This run uses the IHP SG13G2 PDK with a modified .lib file. The gates' delay, capacitance and power values were changed, so the results differ from those of the original IHP SG13G2. The other PDK files (.lef, .gds, wire RC) are unchanged.

**src/rtl/rr_lock_arbiter.sv**
```systemverilog
// Four-requester round-robin arbiter with a bounded grant hold.
// An owner that hits the hold limit is revoked and locked out until it drops its request.
module rr_lock_arbiter #(
  parameter int unsigned TIMEOUT = 16
) (
  input  logic       clk,
  input  logic       reset,
  input  logic [3:0] req,
  output logic [3:0] gnt,
  output logic       busy,
  output logic       timeout,
  output logic [1:0] timeout_id
);

  typedef enum logic {
    IDLE  = 1'b0,
    GRANT = 1'b1
  } state_t;

  localparam logic [7:0] LIMIT = 8'(TIMEOUT - 1);

  state_t     state_q, state_d;
  logic [3:0] gnt_q, gnt_d;
  logic [3:0] mask_q, mask_d;
  logic [1:0] ptr_q, ptr_d;
  logic [1:0] owner_q, owner_d;
  logic [7:0] cnt_q, cnt_d;
  logic       busy_q;
  logic       timeout_q, timeout_d;
  logic [1:0] timeout_id_q, timeout_id_d;

  logic [3:0] eligible;
  logic [1:0] winner;
  logic [1:0] cand;

  assign eligible = req & ~mask_q;

  // Scan from the farthest offset back to ptr so the nearest eligible index wins.
  always_comb begin
    winner = ptr_q;
    cand   = ptr_q;
    for (int i = 3; i >= 0; i--) begin
      cand = ptr_q + 2'(i);
      if (eligible[cand]) winner = cand;
    end
  end

  always_comb begin
    state_d      = state_q;
    gnt_d        = gnt_q;
    owner_d      = owner_q;
    ptr_d        = ptr_q;
    cnt_d        = cnt_q;
    timeout_d    = 1'b0;
    timeout_id_d = 2'd0;
    mask_d       = mask_q & req;
    case (state_q)
      IDLE: begin
        if (|eligible) begin
          state_d = GRANT;
          gnt_d   = 4'b0001 << winner;
          owner_d = winner;
          ptr_d   = winner + 2'd1;
          cnt_d   = 8'd0;
        end
      end
      GRANT: begin
        if (!req[owner_q]) begin
          state_d = IDLE;
          gnt_d   = 4'b0000;
        end else if (cnt_q == LIMIT) begin
          // Revoke: the owner's request is still high here, so the mask clear term cannot collide.
          state_d              = IDLE;
          gnt_d                = 4'b0000;
          timeout_d            = 1'b1;
          timeout_id_d         = owner_q;
          mask_d[owner_q]      = 1'b1;
        end else begin
          cnt_d = cnt_q + 8'd1;
        end
      end
      default: begin
        state_d = IDLE;
        gnt_d   = 4'b0000;
      end
    endcase
  end

  always_ff @(posedge clk or negedge reset) begin
    if (!reset) begin
      state_q      <= IDLE;
      gnt_q        <= 4'b0000;
      mask_q       <= 4'b0000;
      ptr_q        <= 2'd0;
      owner_q      <= 2'd0;
      cnt_q        <= 8'd0;
      busy_q       <= 1'b0;
      timeout_q    <= 1'b0;
      timeout_id_q <= 2'd0;
    end else begin
      state_q      <= state_d;
      gnt_q        <= gnt_d;
      mask_q       <= mask_d;
      ptr_q        <= ptr_d;
      owner_q      <= owner_d;
      cnt_q        <= cnt_d;
      busy_q       <= |gnt_d;
      timeout_q    <= timeout_d;
      timeout_id_q <= timeout_id_d;
    end
  end

  assign gnt        = gnt_q;
  assign busy       = busy_q;
  assign timeout    = timeout_q;
  assign timeout_id = timeout_id_q;

endmodule

```
**config.mk**
```make
export PLATFORM = ihp-sg13g2
export DESIGN_NAME = rr_lock_arbiter
export DESIGN_NICKNAME = d
export VERILOG_FILES = /design/src/rtl/rr_lock_arbiter.sv
export SDC_FILE = /design/constraint.sdc
export NUM_CORES = 1
export LEC_CHECK = 0
export ABC_CLOCK_PERIOD_IN_PS = 3400
export BUFFER_PORTS_ARGS = -buffer_cell sg13g2_buf_2
export CAP_MARGIN = 10
export CORE_MARGIN = 35
export CORE_UTILIZATION = 55
export DETAILED_ROUTE_END_ITERATION = 12
export LIB_FILES = /design/modified/sg13g2_stdcell_typ_1p20V_25C.lib
export PLACE_DENSITY = 0.88
export SLEW_MARGIN = 10
export SYNTH_ARGS = -nofsm -noshare
export SYNTH_HDL_FRONTEND = slang
export SYNTH_SLANG_ARGS = --single-unit
```
**constraint.sdc**
```tcl
create_clock -name clk -period 3.4 [get_ports clk]
set_clock_uncertainty 0.15 [all_clocks]
set_input_delay 0.17 -clock clk [delete_from_list [all_inputs] [get_ports clk]]
set_output_delay 0.17 -clock clk [all_outputs]
set_load 0.01 [all_outputs]
```
**ihp-sg13g2_excerpts/config.mk**
```make
# From ihp-sg13g2/config.mk (excerpt)
# The design's config.mk overrides what is set with ?=.
export DONT_USE_CELLS += \
sg13g2_lgcp_1 \
sg13g2_sighold \
sg13g2_slgcp_1 \
sg13g2_dfrbp_2
export IO_PLACER_V ?= Metal2
export IO_PLACER_H ?= Metal3
export CORE_MARGIN ?= 17.5
export PLACE_DENSITY ?= 0.65
export MIN_ROUTING_LAYER    ?= Metal2
export MAX_ROUTING_LAYER    ?= Metal5
```
**ihp-sg13g2_excerpts/tech.lef**
```lef
# From ihp-sg13g2/lef/sg13g2_tech.lef (excerpt)
LAYER Metal1
  TYPE ROUTING ;
  DIRECTION HORIZONTAL ;
  PITCH 0.42 ;
  WIDTH 0.16 ;
END Metal1
LAYER Metal2
  TYPE ROUTING ;
  DIRECTION VERTICAL ;
  PITCH 0.48 ;
  WIDTH 0.20 ;
END Metal2
LAYER Metal3
  TYPE ROUTING ;
  DIRECTION HORIZONTAL ;
  PITCH 0.42 ;
  WIDTH 0.20 ;
END Metal3
LAYER Metal4
  TYPE ROUTING ;
  DIRECTION VERTICAL ;
  PITCH 0.48 ;
  WIDTH 0.20 ;
END Metal4
LAYER Metal5
  TYPE ROUTING ;
  DIRECTION HORIZONTAL ;
  PITCH 0.42 ;
  WIDTH 0.20 ;
END Metal5
# From ihp-sg13g2/lef/sg13g2_stdcell.lef (excerpt)
SITE CoreSite
  CLASS CORE ;
  SIZE 0.48 BY 3.78 ;
END CoreSite
```
**ihp-sg13g2_excerpts/setRC.tcl**
```tcl
# From ihp-sg13g2/setRC.tcl (excerpt)
# Resistance in kohm and capacitance in pF, per um of wire. Final timing uses extracted values instead.
set_layer_rc -layer Metal2 -resistance 2.53519E-03 -capacitance 1.69121E-04
set_layer_rc -layer Metal3 -resistance 1.54329E-03 -capacitance 1.82832E-04
set_layer_rc -layer Metal4 -resistance 6.31424E-04 -capacitance 1.66454E-04
set_layer_rc -layer Metal5 -resistance 6.84051E-04 -capacitance 8.57431E-05
set_wire_rc -signal -resistance 2.07259E-03 -capacitance 1.73072E-04
set_wire_rc -clock -resistance 2.48603E-03 -capacitance 1.44812E-04
```
**ihp-sg13g2_excerpts/modified/cells.lib**
```liberty
/* modified .lib (not the original values) */
/* Excerpt of the modified library that the flow read. Cells: for some kinds of gate, the type with
   the most instances after synthesis (run 1). It also covers part of the worst setup path after
   layout (run 1). Delay tables are given for some arcs of that path, cut to the rows and columns
   near its slews and loads. Of an arc's conditions, only those that set its delay on the path are
   kept. Further tables are examples, with their first few index points only. Other cells,
   attributes and tables are omitted. */
/* /design/modified/sg13g2_stdcell_typ_1p20V_25C.lib (modified) */
library (sg13g2_stdcell_typ_1p20V_25C) {
  delay_model : table_lookup;
  capacitive_load_unit (1,pf);
  leakage_power_unit : "1pW";
  time_unit : "1ns";
  voltage_unit : "1V";
  nom_voltage : 1.2;
  power_lut_template (POWER_7x7ds1) {
    variable_1 : input_transition_time;
    variable_2 : total_output_net_capacitance;
  }
  lu_table_template (TIMING_DELAY_7x7ds1) {
    variable_1 : input_net_transition;
    variable_2 : total_output_net_capacitance;
  }
  power_lut_template (passive_POWER_7x1ds1) {
    variable_1 : input_transition_time;
  }
  cell (sg13g2_a22oi_1) {
    area : 10.8486;
    cell_leakage_power : 144.42;
    pin (Y) {
      direction : "output";
      function : "!((A1*A2)+(B1*B2))";
      max_capacitance : 0.3;
      timing () {
        related_pin : "B2";
        timing_sense : negative_unate;
        timing_type : combinational;
        when : "(A1 * !A2)";
        cell_rise (TIMING_DELAY_7x7ds1) {
          index_1 ("0.0966, 0.174");
          index_2 ("0.001, 0.0234");
          values ( \
            "0.0997338, 0.281649", \
            "0.12272, 0.32548" \
          );
        }
      }
    }
    pin (A1) {
      direction : "input";
      capacitance : 0.0030105;
    }
    pin (A2) {
      direction : "input";
      capacitance : 0.00300282;
    }
    pin (B1) {
      direction : "input";
      capacitance : 0.00294673;
    }
    pin (B2) {
      direction : "input";
      capacitance : 0.00292493;
    }
  }
  cell (sg13g2_and2_1) {
    area : 9.072;
    cell_leakage_power : 105.96;
    pin (X) {
      direction : "output";
      function : "(A*B)";
      max_capacitance : 0.3;
      timing () {
        related_pin : "A";
        timing_sense : positive_unate;
        timing_type : combinational;
        cell_rise (TIMING_DELAY_7x7ds1) {
          index_1 ("0.0186, 0.0966, 0.174");
          index_2 ("0.001, 0.0234, 0.039");
          values ( \
            "0.0682864, 0.139134, 0.184149", \
            "0.101442, 0.173292, 0.218228", \
            "0.123199, 0.195901, 0.241069" \
          );
        }
      }
    }
    pin (A) {
      direction : "input";
      capacitance : 0.00239001;
    }
    pin (B) {
      direction : "input";
      capacitance : 0.00238395;
    }
  }
  cell (sg13g2_buf_8) {
    area : 23.5872;
    cell_leakage_power : 748.105;
    pin (X) {
      direction : "output";
      function : "A";
      max_capacitance : 2.4;
      timing () {
        related_pin : "A";
        timing_sense : positive_unate;
        timing_type : combinational;
        cell_rise (TIMING_DELAY_7x7ds1) {
          index_1 ("0.0186, 0.0966");
          index_2 ("0.001, 0.1872");
          values ( \
            "0.0569878, 0.131285", \
            "0.0955521, 0.171049" \
          );
        }
      }
    }
    pin (A) {
      direction : "input";
      capacitance : 0.00976499;
    }
  }
  cell (sg13g2_dfrbpq_1) {
    area : 48.9888;
    cell_leakage_power : 500.306;
    pin (Q) {
      direction : "output";
      function : "IQ";
      max_capacitance : 0.3;
      timing () {
        related_pin : "CLK";
        timing_sense : non_unate;
        timing_type : rising_edge;
        cell_fall (TIMING_DELAY_7x7ds1) {
          index_1 ("0.0186, 0.0966, 0.174");
          index_2 ("0.001, 0.0234");
          values ( \
            "0.192856, 0.261398", \
            "0.239868, 0.308566", \
            "0.271471, 0.340134" \
          );
        }
      }
    }
    pin (CLK) {
      direction : "input";
      capacitance : 0.00274198;
      internal_power () {
        rise_power (passive_POWER_7x1ds1) {
          index_1 ("0.0186, 0.0966, 0.174");
          values ( \
            "0.0154655, 0.0149247, 0.0149617" \
          );
        }
      }
    }
    pin (D) {
      direction : "input";
      capacitance : 0.00140542;
    }
    pin (RESET_B) {
      direction : "input";
      capacitance : 0.00503579;
    }
    ff (IQ,IQN) {
      clear : "RESET_B'";
      clocked_on : "CLK";
      next_state : "D";
    }
  }
  cell (sg13g2_inv_1) {
    area : 5.4432;
    cell_leakage_power : 70.5636;
    pin (Y) {
      direction : "output";
      function : "!(A)";
      max_capacitance : 0.3;
      timing () {
        related_pin : "A";
        timing_sense : negative_unate;
        timing_type : combinational;
        cell_rise (TIMING_DELAY_7x7ds1) {
          index_1 ("0.0186, 0.0966, 0.174");
          index_2 ("0.001, 0.0234, 0.039");
          values ( \
            "0.0269398, 0.111215, 0.167859", \
            "0.0521818, 0.166866, 0.225768", \
            "0.0647917, 0.210949, 0.27672" \
          );
        }
      }
    }
    pin (A) {
      direction : "input";
      capacitance : 0.00381371;
    }
  }
  cell (sg13g2_mux4_1) {
    area : 38.1024;
    cell_leakage_power : 427.777;
    pin (X) {
      direction : "output";
      function : "(A0*(!S0*!S1))+(A1*(S0*!S1))+(A2*(!S0*S1))+(A3*(S0*S1))";
      max_capacitance : 0.3;
      timing () {
        related_pin : "A0";
        timing_sense : positive_unate;
        timing_type : combinational;
        cell_rise (TIMING_DELAY_7x7ds1) {
          index_1 ("0.0186, 0.0966");
          index_2 ("0.001, 0.0234");
          values ( \
            "0.116869, 0.184599", \
            "0.144879, 0.212724" \
          );
        }
      }
    }
    pin (A0) {
      direction : "input";
      capacitance : 0.00255981;
    }
    pin (A1) {
      direction : "input";
      capacitance : 0.00253896;
    }
    pin (A2) {
      direction : "input";
      capacitance : 0.00255857;
    }
    pin (A3) {
      direction : "input";
      capacitance : 0.00261539;
    }
    pin (S0) {
      direction : "input";
      capacitance : 0.00758888;
    }
    pin (S1) {
      direction : "input";
      capacitance : 0.00461661;
    }
  }
  cell (sg13g2_nand2b_1) {
    area : 9.072;
    cell_leakage_power : 131.19;
    pin (Y) {
      direction : "output";
      function : "!(!A_N*B)";
      max_capacitance : 0.3;
      timing () {
        related_pin : "A_N";
        timing_sense : positive_unate;
        timing_type : combinational;
        cell_fall (TIMING_DELAY_7x7ds1) {
          index_1 ("0.0186, 0.0966, 0.174");
          index_2 ("0.001, 0.0234, 0.039");
          values ( \
            "0.0707948, 0.179315, 0.251724", \
            "0.10719, 0.21638, 0.288964", \
            "0.129769, 0.239296, 0.311881" \
          );
        }
      }
      internal_power () {
        related_pin : "B";
        rise_power (POWER_7x7ds1) {
          index_1 ("0.0186, 0.0966");
          index_2 ("0.001, 0.0234, 0.039");
          values ( \
            "0.00266857, 0.00286857, 0.00283436", \
            "0.00247961, 0.00269628, 0.00272784" \
          );
        }
      }
    }
    pin (A_N) {
      direction : "input";
      capacitance : 0.00233187;
    }
    pin (B) {
      direction : "input";
      capacitance : 0.00314638;
    }
  }
  cell (sg13g2_nor2_1) {
    area : 7.2576;
    cell_leakage_power : 63.8511;
    pin (Y) {
      direction : "output";
      function : "!(A+B)";
      max_capacitance : 0.3;
      timing () {
        related_pin : "A";
        timing_sense : negative_unate;
        timing_type : combinational;
        cell_rise (TIMING_DELAY_7x7ds1) {
          index_1 ("0.0186, 0.0966");
          index_2 ("0.001, 0.0234, 0.039");
          values ( \
            "0.0381726, 0.157354, 0.239053", \
            "0.0597056, 0.185676, 0.26765" \
          );
        }
      }
    }
    pin (A) {
      direction : "input";
      capacitance : 0.00291905;
    }
    pin (B) {
      direction : "input";
      capacitance : 0.0028023;
    }
  }
  cell (sg13g2_o21ai_1) {
    area : 9.072;
    cell_leakage_power : 119.042;
    pin (Y) {
      direction : "output";
      function : "!((A1+A2)*B1)";
      max_capacitance : 0.3;
      timing () {
        related_pin : "A2";
        timing_sense : negative_unate;
        timing_type : combinational;
        cell_rise (TIMING_DELAY_7x7ds1) {
          index_1 ("0.174, 0.3294");
          index_2 ("0.001, 0.0234, 0.039");
          values ( \
            "0.121567, 0.32121, 0.442352", \
            "0.154925, 0.393671, 0.521951" \
          );
        }
      }
      internal_power () {
        related_pin : "B1";
        rise_power (POWER_7x7ds1) {
          index_1 ("0.0186, 0.0966, 0.174");
          index_2 ("0.001, 0.0234, 0.039");
          values ( \
            "0.00176066, 0.00229458, 0.00228666", \
            "0.00160122, 0.0020492, 0.00208971", \
            "0.00175537, 0.00189881, 0.00204057" \
          );
        }
      }
    }
    pin (A1) {
      direction : "input";
      capacitance : 0.00316926;
    }
    pin (A2) {
      direction : "input";
      capacitance : 0.00314016;
    }
    pin (B1) {
      direction : "input";
      capacitance : 0.00301705;
    }
  }
  cell (sg13g2_or2_1) {
    area : 9.072;
    cell_leakage_power : 149.363;
    pin (X) {
      direction : "output";
      function : "(A+B)";
      max_capacitance : 0.3;
      timing () {
        related_pin : "B";
        timing_sense : positive_unate;
        timing_type : combinational;
        cell_rise (TIMING_DELAY_7x7ds1) {
          index_1 ("0.0966, 0.174");
          index_2 ("0.001, 0.0234");
          values ( \
            "0.08291, 0.14658", \
            "0.103481, 0.16796" \
          );
        }
      }
    }
    pin (A) {
      direction : "input";
      capacitance : 0.00241938;
    }
    pin (B) {
      direction : "input";
      capacitance : 0.00225118;
    }
  }
  cell (sg13g2_xor2_1) {
    area : 14.5152;
    cell_leakage_power : 134.916;
    pin (X) {
      direction : "output";
      function : "(A^B)";
      max_capacitance : 0.3;
      timing () {
        related_pin : "A";
        timing_sense : non_unate;
        timing_type : combinational;
        cell_rise (TIMING_DELAY_7x7ds1) {
          index_1 ("0.0186, 0.0966, 0.174");
          index_2 ("0.001, 0.0234");
          values ( \
            "0.0922001, 0.299347", \
            "0.137123, 0.351314", \
            "0.164614, 0.395059" \
          );
        }
      }
    }
    pin (A) {
      direction : "input";
      capacitance : 0.00557291;
    }
    pin (B) {
      direction : "input";
      capacitance : 0.00498154;
    }
  }
}
```
(results with the modified .lib)
---- The excerpt's cells in the synthesized netlist (run 1) ----
instances and area
  cell type         count  area of all instances (sq um)
  dfrbpq_1          25     1224.7
  o21ai_1           20     181.4
  nand2b_1          10     90.7
  nor2_1            8      58.1
  inv_1             7      38.1
  a22oi_1           5      54.2
  and2_1            3      27.2
  or2_1             2      18.1
  mux4_1            1      38.1
  buf_8             1      23.6
  xor2_1            1      14.5
  other types (22)  51     555.2
  all cells         134    2324.1

---- Slew, load and delay along the final worst setup path (run 1) ----
With extracted wires. A load is pins plus wire; the timer also models wire resistance, so a delay can differ from the table's value at that load.
start of the path
  kind .................................... register to register
  clock arrival at the launching flip-flop .. 0.2039 ns
arcs
  cell type  pins    transitions  wire delay to the input (ns)  input transition (ns)  load (pF)  arc delay (ns)
  dfrbpq_1   CLK->Q  rise->fall   0.0000                        0.0726                 0.0173     0.2752
  nand2b_1   A_N->Y  fall->fall   0.0002                        0.0762                 0.0240     0.2092
  a22oi_1    B2->Y   fall->rise   0.0002                        0.1651                 0.0053     0.1586
  or2_1      B->X    rise->rise   0.0001                        0.1257                 0.0114     0.1202
  nand4_1    B->Y    rise->fall   0.0002                        0.0553                 0.0196     0.2642
  o21ai_1    A2->Y   fall->rise   0.0005                        0.2856                 0.0033     0.1694
end of the path
  arrival ................................. 1.4018 ns
  required time ........................... 3.2777 ns
  path slack .............................. 1.8759 ns

(results with the modified .lib)
==> impl_metrics.yaml, run 1 <==
timing:
  fin_tns_setup_ns: 0
  worst_slew_pin_slew_ns: 0.286
  max_freq_ghz: 0.656
  slew_viol_final: 0
  final-hold-violation-count: 0
  timing.hold.ws_ns: 0.0104
  post-route-min-period_ns: 1.52
  period_share_pct: 44.8
  drv_fanout: 0
  max-slew-margin-rel_pct: 88.6
  rsz0062_at_grt: "no"
  setup_viol: 0
clock_network:
  cts_sinks: 25
  clockBufferDepth: 2
  cts_tree: "done"
  root_buffer: "buf_2"
  postCtsHoldBufs: 0
  post-cts-setup-buffer-count: 0
  h-tree-depth: 2
  clkTransAtPathRegs_ns: 0.07
  clk_latency_ns: 0.21
  numCtsBuffers: 5
  ctsResizeCount: 0
yosys:
  ys.flop_type: "dfrbpq_1"
  synth.net_count: 140
  yosys_warnings: 1
  avgSynthCellArea_um2: 17.3
  synth_top_area_share_pct: 52.7
  synthTopCellsByArea: "dfrbpq_1 53%, o21ai_1 7.8%, nand2b_1 3.9%"
  yosysSeqAreaShare_pct: 52.7
  synth_cells: 134
  yosys.cell_types.count: 33
  ys_ff_latch: 25
  synth_top_area_cell: "dfrbpq_1"
  syn_area_mm2: 0.00232
worst_setup_path:
  end_kind: "flop"
  criticalPathCategory: "flop to flop"
  slowest_delay_ns: 0.28
  crit_path_cell_trace: "nand2b_1, a22oi_1, or2_1, nand4_1, o21ai_1"
  path_depth: 5
  path_delay_family: "simple AND/OR/NAND/NOR gates"
  crit_buf_inv: 0
  crit_fanout: 4
  slowest_stage: "dfrbpq_1"
  reg2regPathDepth: 5
  cp.required_ns: 3.28
  arrival_ns: 1.40
  critPathLaunchType: "flop"
grt:
  grt_start_max_net_pins: 9
  grt_pass1_wl_um: 6390
  grt_use_total_pct: 3.06
  antenna_found_initial: 0
  grt.overflow.total: 0
  grt_pass1_vias: 1028
power:
  clockPowerShare_pct: 12.1
  power_density_mw_per_mm2: 449
  switching_share_pct: 20.4
  p_leak_nw: 103
  p_seq_share_pct: 64.7
  p_int_w: 0.000900
  peakVddDrop_uv: 1930
  p_switching_w: 0.000231
  share_comb_of_total_power_pct: 23.2
outcome:
  status: "finished, final reports clean"
min_path:
  hold_depth: 3
  min_path_type: "input pin to flop"
detailed_routing:
  drtPass1Iterations: 4
  dr.first_iter.drc_count: 55
  totalWireLength_um: 4090
  via_per_inst: 6.67
  drc: 0
  ant_nets: 0
  vias: 1061
  post_drt_wl_per_cell_um: 25.7
finish:
  syn_to_final_growth_pct: 8.35
  layout-drive-gt1-share_pct: 20.8
  insertedDiodeCount: 0
  fillCellCount: 210
  nNetsFinal: 164
  postLayoutCellArea_mm2: 0.00252
placed_design:
  dp_hpwl_um: 3230
  dpl_cell_area_mm2: 0.00245
  port_buffers: 13
  place_congestion: 0.513
run:
  cap_violations: 0
floorplan:
  num_io_pins: 14
  row_count: 16
  die_w_um: 135
  coreArea_mm2: 0.00392
  initial_core_util_pct: 59.3
  taps: 0
  die_height_um: 135
  die_area_mm2: 0.0182
-- power by group through the flow --
stage	logic [W]	registers [W]	clock network, W
2_1_floorplan	0.000190	0.000741	0
3_3_place_gp	0.000251	0.000740	0
3_5_place_dp	0.000262	0.000744	0
4_1_cts	0.000262	0.000732	0.000138
5_1_grt	0.000288	0.000737	0.000149
6_report	0.000262	0.000732	0.000137
-- sequential cells by signal (all words and copies together) (netlist names) --
| name | cells |
|---|---|
| timeout | 1 |
| state_q | 1 |
| busy | 1 |
| cnt_q | 8 |
| timeout_id | 2 |
| owner_q | 2 |
| gnt | 4 |
| ptr_q | 2 |
| mask_q | 4 |
-- synthesized netlist by cell type (3+ instances only) --
library cell  count
nand3_1          10
and2_1            3
nor2b_2           3
a22oi_1           5
nor2_1            8
a21oi_1           4
nand2_1           8
nand4_1           3
o21ai_1          20
nand2_2           3
inv_1             7
dfrbpq_1         25
nand2b_1         10
-- final cells by class --
cell class / instances / area, µm² / share of cell area, %
Sequential cell: 25 / 1220 / 48.6
Clock buffer: 8 / 72.6 / 2.88
Multi-Input combinational cell: 99 / 1010 / 40.3
Timing Repair Buffer: 20 / 169 / 6.70
Inverter: 7 / 38.1 / 1.51
-- metal layers --
metal   GRT usage [%]  share of wire, %  vias up  wire length (µm)
Metal1              -                 -      543                 -
Metal2           7.53                54      486              2230
Metal3           4.94                43       32              1750
Metal4         0.0499               2.7        0               112
Metal5              0                 0        -                 0
-- path summary, 6_finish.rpt --
kind / start / endpoint / slack, ns
min in group asynchronous: reset / gnt[3] / 0.07
worst max register to register: mask_q[1] / gnt[1] / 1.88
worst min-delay path: req[1] / mask_q[1] / 0.01
worst min register to register: gnt[2] / gnt[2] / 0.24
max in group asynchronous: reset / owner_q[0] / 2.49
worst max-delay path: mask_q[1] / gnt[1] / 1.88
-- cells in the final DEF, fill, tap and decap left out, drive strengths merged, types with 2 or more instances in the layout --
master / count
a21oi: 4
a221oi: 2
a22oi: 5
and2: 4
and3: 2
buf: 28
dfrbpq: 25
inv: 7
nand2: 11
nand2b: 11
nand3: 10
nand4: 3
nor2: 9
nor2b: 4
nor3: 3
nor4: 3
o21ai: 20
or2: 2
-- logic make-up (layout without fill, tap and decap cells) --
group                  after synthesis  in the layout  share of synthesized area, %
AO/OA/AOI/OAI                       31             31                          13.0
XOR/XNOR                             1              1                         0.625
buffers and inverters               10             35                          3.67
flip-flops                          25             25                          52.7
multiplexers                         1              1                          1.64
AND/OR/NAND/NOR                     66             66                          28.4
-- per-stage QoR --
stage	setup WS [ns]	power [W]	instances	utilization, %
after floorplan	2.11	0.000931	134	-
after global placement	2.02	0.000991	151	62.4
after detailed placement	1.92	0.00101	151	62.4
after CTS	1.90	0.00113	159	64.3
after global routing	1.76	0.00117	159	64.3
final	1.88	0.00113	159	64.3
-- worst reg2reg max path, stage delays in order, from the launching register on --
cell      delay (ns)
dfrbpq_1        0.28
nand2b_1        0.21
a22oi_1         0.16
or2_1           0.12
nand4_1         0.26
o21ai_1         0.17
Note: power is estimated with default switching activity, not from simulation.
==> inputs of run 2 (changes only) <==
- ABC_CLOCK_PERIOD_IN_PS: 3400 -> 1500
- clock period: 3.4 -> 1.5 ns (I/O delays scaled with it)
(results with the modified .lib)
==> run 2 against run 1 <==
Non-clock buffer count rose by 7. Sequential power up 130%. Combinational power increased by 140%. Design area is 4.0% higher. First-iteration DRC count rose by 29%. Worst setup slack worse by 1.8 ns. Global-route usage is 0.25 points higher. Sequential cell count unchanged. Wire length is 7.0% higher. Utilization grew 2.6 points. Die area unchanged. Clock power up 120%. Largest power group unchanged.
==> impl_metrics.yaml, run 2 (synthesis gave the netlist of run 1 again) <==
clock_network:
  clk_latency_ns: 0.20
  cts_tree: "done"
  numCtsBuffers: 5
  cts_sinks: 25
  clockBufferDepth: 2
  h-tree-depth: 2
  clkTransAtPathRegs_ns: 0.07
  root_buffer: "buf_2"
timing:
  fin_tns_setup_ns: 0
  drv_fanout: 0
  post-route-min-period_ns: 1.45
  setup_viol: 0
  worst_slew_pin_slew_ns: 0.249
  max-slew-margin-rel_pct: 90.1
  period_share_pct: 96.4
  rsz0062_at_grt: "no"
  timing.hold.ws_ns: 0.242
  slew_viol_final: 0
  final-hold-violation-count: 0
  max_freq_ghz: 0.691
worst_setup_path:
  path_delay_family: "buffers and inverters"
  crit_fanout: 6
  cp.required_ns: 1.42
  crit_path_cell_trace: "dlygate4sd3_1, buf_2, mux4_1, and2_2, buf_1, nand4_1, nand3_1, o21ai_1"
  criticalPathCategory: "input pin to flop"
  slowest_delay_ns: 0.37
  arrival_ns: 1.36
  critPathLaunchType: "input pin"
  slowest_stage: "dlygate4sd3_1"
  crit_buf_inv: 3
  end_kind: "flop"
power:
  peakVddDrop_uv: 7260
  p_switching_w: 0.000526
  power_density_mw_per_mm2: 991
  p_int_w: 0.00207
  p_seq_share_pct: 64.3
  clockPowerShare_pct: 11.8
  p_leak_nw: 103
  share_comb_of_total_power_pct: 23.8
  switching_share_pct: 20.3
  power_w: 0.00260
detailed_routing:
  drtPass1Iterations: 4
  via_per_inst: 6.83
  ant_nets: 0
  totalWireLength_um: 4370
  dr.first_iter.drc_count: 71
  post_drt_wl_per_cell_um: 26.3
  drc: 0
  vias: 1134
finish:
  final_cell_mix: "24 x dfrbpq_1, 23 x buf_2, 20 x o21ai_1, 10 x nand2b_1, 10 x nand3_1"
  largest_reg_flops: 8
  syn_to_final_growth_pct: 12.7
  final_common_cell: "dfrbpq_1"
  layout-drive-gt1-share_pct: 21.7
  finalNonFillerCells: 166
  regMostFlops: "cnt_q"
  postLayoutCellArea_mm2: 0.00262
  insertedDiodeCount: 0
  nNetsFinal: 171
floorplan:
  die_height_um: 135
  die_area_mm2: 0.0182
  num_io_pins: 14
  die_w_um: 135
  row_count: 16
  initial_core_util_pct: 59.3
  taps: 0
  coreArea_mm2: 0.00392
grt:
  grt_use_total_pct: 3.31
  grt.overflow.total: 0
  grt_pass1_vias: 1087
  grt_start_max_net_pins: 9
  grt_pass1_wl_um: 6800
  antenna_found_initial: 0
placed_design:
  dpl_cell_area_mm2: 0.00245
  place_congestion: 0.502
  dp_hpwl_um: 3420
  port_buffers: 13
  dp.cells: 152
min_path:
  min_path_type: "flop to flop"
run:
  cap_violations: 0
outcome:
  status: "finished, final reports clean"
run 2: timing repair:
| action | CTS | global route |
|---|---|---|
| hold buffers | 5 | 0 |
| endpoints found under the setup margin | 0 | 5 |
| hold endpoints to repair | 7 | 0 |
| gates resized for setup | 0 | 1 |
| setup buffers | 0 | 1 |
run 2: path summary, 6_finish.rpt:
kind | startpoint | to | slack (ns) | depth (start not counted)
worst min register to register | owner_q[0] | timeout_id[0] | 0.24 | 1
worst max register to register | owner_q[0] | cnt_q[3] | 0.08 | 6
worst min-delay path | owner_q[0] | timeout_id[0] | 0.24 | 1
max in group asynchronous | reset | owner_q[1] | 0.55 | 3
min in group asynchronous | reset | timeout | 0.34 | 2
worst max-delay path | req[2] | cnt_q[3] | 0.05 | 8
run 2: power groups by stage:
stage	sequential (W)	clock, W	combinational [W]
floorplan	0.00168	0	0.000431
global placement	0.00168	0	0.000571
detailed placement	0.00169	0	0.000599
CTS	0.00166	0.000315	0.000613
global route	0.00168	0.000334	0.000676
finish	0.00167	0.000307	0.000619
run 2: area by class of cell:
class	instances	area, µm²
multi-input combinational	99	1010
fill	189	1300
clock buffer	8	72.6
timing repair buffer	27	269
sequential	25	1230
inverter	7	38.1
run 2: per-stage QoR:
| stage | utilization (%) | setup WS [ns] |
|---|---|---|
| after floorplan | - | 0.207 |
| after global placement | 62.6 | 0.160 |
| after detailed placement | 62.6 | 0.0607 |
| after CTS | 66.6 | 0.0515 |
| after global routing | 66.9 | 0.00416 |
| final | 66.9 | 0.0535 |
run 2: worst register-to-register path: cells and delay by family (launching register included):
| kind | cells | stage delay (ns) |
|---|---|---|
| mux | 1 | 0.20 |
| buf+inv | 1 | 0.14 |
| flops | 1 | 0.28 |
| simple gates | 3 | 0.47 |
| compound gates | 1 | 0.06 |
run 2: per-layer routing:
metal / up-vias / routed length, µm / GRT usage [%] / part of all wire [%]
Metal1: 559 / - / - / -
Metal2: 529 / 2340 / 8.45 / 54
Metal5: - / 18 / 0 / 0.41
Metal3: 44 / 1790 / 5.13 / 41
Metal4: 2 / 217 / 0 / 5.0
==> inputs of run 3 (changes only) <==
--- a/config.mk
+++ b/config.mk
@@ -12,4 +12,5 @@
 export CORE_UTILIZATION = 55
 export DETAILED_ROUTE_END_ITERATION = 12
+export GPL_TIMING_DRIVEN = 0
 export LIB_FILES = /design/modified/sg13g2_stdcell_typ_1p20V_25C.lib
 export PLACE_DENSITY = 0.88
==> constraint.sdc (replaced) <==
create_clock -name clk -period 1.5 [get_ports clk]
set_clock_uncertainty 0.15 [all_clocks]
set_input_delay 0.225 -clock clk [delete_from_list [all_inputs] [get_ports clk]]
set_output_delay 0.225 -clock clk [all_outputs]
set_load 0.01 [all_outputs]
(results with the modified .lib)
==> run 3 against run 2 <==
Design area is 0.21% higher. Sequential power hardly changed. Worst hold slack worse by 0.19 ns. Global-route usage hardly changed. Sequential cell count stayed put. Cell count is 0.60% higher. Utilization is 0.14 points higher. Non-clock buffer count is 1 higher. Fmax is 2.1% higher. Combinational power is 13% higher. Power is 2.7% higher. Critical path type is now flop to flop. Largest cell class unchanged.
==> impl_metrics.yaml, run 3 (synthesis gave the netlist of run 1 again) <==
finish:
  syn_to_final_growth_pct: 13.0
  nNetsFinal: 172
  final_cell_mix: "26 x buf_2, 21 x dfrbpq_1, 20 x o21ai_1, 10 x nand2b_1, 10 x nand3_1"
  regMostFlops: "cnt_q"
  final_common_cell: "buf_2"
  insertedDiodeCount: 0
  layout-drive-gt1-share_pct: 26.3
  finalNonFillerCells: 167
  largest_reg_flops: 8
  fin_util_pct: 67.0
clock_network:
  h-tree-depth: 2
  cts_tree: "done"
  postCtsHoldBufs: 0
  cts_sinks: 25
  numCtsBuffers: 5
  clkTransAtPathRegs_ns: 0.08
  clockBufferDepth: 2
  root_buffer: "buf_2"
  clk_latency_ns: 0.22
outcome:
  status: "finished, final reports clean"
grt:
  antenna_found_initial: 0
  grt_pass1_wl_um: 6730
  grt_use_total_pct: 3.29
  grt.overflow.total: 0
  grt_start_max_net_pins: 9
  grt_pass1_vias: 1043
worst_setup_path:
  crit_path_cell_trace: "mux4_1, and2_2, buf_8, and3_1, buf_8, nand2_2, o21ai_1"
  arrival_ns: 1.32
  crit_fanout: 8
  crit_buf_inv: 2
  critPathLaunchType: "flop"
  path_delay_family: "simple AND/OR/NAND/NOR gates"
  cp.required_ns: 1.41
  cp-startpoint: "owner_q[0]"
  slowest_delay_ns: 0.27
  end_kind: "flop"
  r2r_start: "owner_q[0]"
  critPathMostFrequentCell: "buf_8"
  criticalPathCategory: "flop to flop"
  slowest_stage: "dfrbpq_2"
min_path:
  worstHoldStart: "req[1]"
  min_path_type: "input pin to flop"
detailed_routing:
  via_per_inst: 6.68
  ant_nets: 0
  post_drt_wl_per_cell_um: 25.5
  vias: 1115
  drtPass1Iterations: 4
  drc: 0
  dr.first_iter.drc_count: 104
  totalWireLength_um: 4260
placed_design:
  place_congestion: 0.507
  port_buffers: 13
  dp.cells: 155
  dp_hpwl_um: 3250
run:
  cap_violations: 0
power:
  peakVddDrop_uv: 5680
  power_density_mw_per_mm2: 1020
  p_leak_nw: 102
timing:
  final-hold-violation-count: 0
  post-route-min-period_ns: 1.42
  worst_slew_pin_slew_ns: 0.240
  setup_viol: 0
  drv_fanout: 0
  period_share_pct: 94.4
  rsz0062_at_grt: "yes"
  max_freq_ghz: 0.706
  max-slew-margin-rel_pct: 90.4
  slew_viol_final: 0
floorplan:
  die_w_um: 135
  num_io_pins: 14
  initial_core_util_pct: 59.3
  coreArea_mm2: 0.00392
  taps: 0
  die_height_um: 135
  row_count: 16
  die_area_mm2: 0.0182
[run 3: cell types whose count changed in the layout (fill, tap and decap cells not counted), sizes merged]
cell,before,now
dlygate4sd3,5,0
buf,30,36
[run 3: layout make-up]
type / count / area (µm²)
flip-flops and latches: 25 / 1230
clock buffers: 8 / 72.6
repair buffers: 26 / 236
multi-input cells: 99 / 1010
fillers: 184 / 1290
plain buffers: 2 / 32.7
inverters: 7 / 38.1
[run 3: worst paths after layout]
kind                       slack (ns)  depth (start not counted)        end
max                              0.08                          7  mask_q[2]
min                              0.05                          3  mask_q[1]
max reg2reg                      0.08                          7  mask_q[2]
min reg2reg                      0.24                          2     gnt[3]
max in group asynchronous        0.61                          3     gnt[0]
min in group asynchronous        0.23                          2   cnt_q[4]
[run 3: stage by stage]
step	instance area (µm²)	power [W]	hold slack [ns]	setup slack (ns)	TNS, ns
2_1_floorplan	2320	0.00211	0.186	0.207	0
3_3_place_gp	2440	0.00227	0.210	0.0805	0
3_5_place_dp	2500	0.00234	0.219	-0.153	-1.24
4_1_cts	2630	0.00271	0.0370	0.0297	0
5_1_grt	2630	0.00277	0.0403	-0.00402	-0.00402
6_report	2630	0.00267	0.0474	0.0834	0
[run 3: what timing repair did]
item                       4_1_cts  5_1_grt
setup buffers                    3        2
pin swaps                        2        5
setup endpoints to repair       14        7
gates resized for setup          6        4
[run 3: where the power goes]
part           internal, W  switching [W]
Clock             0.000175       0.000138
Sequential         0.00156      0.0000908
Combinational     0.000393       0.000309
[run 3: per-layer routing]
| metal | track usage [%] | routed length (µm) |
|---|---|---|
| Metal2 | 8.62 | 2290 |
| Metal3 | 4.92 | 1830 |
| Metal4 | 0 | 141 |
| Metal5 | 0 | 0 |
[run 3: tightest hold or removal path: cells and delay by family]
kind,cells,cell delay [ns]
buffers and inverters,1,0.07
AND/OR/NAND/NOR,1,0.04
AO/OA/AOI/OAI,1,0.04
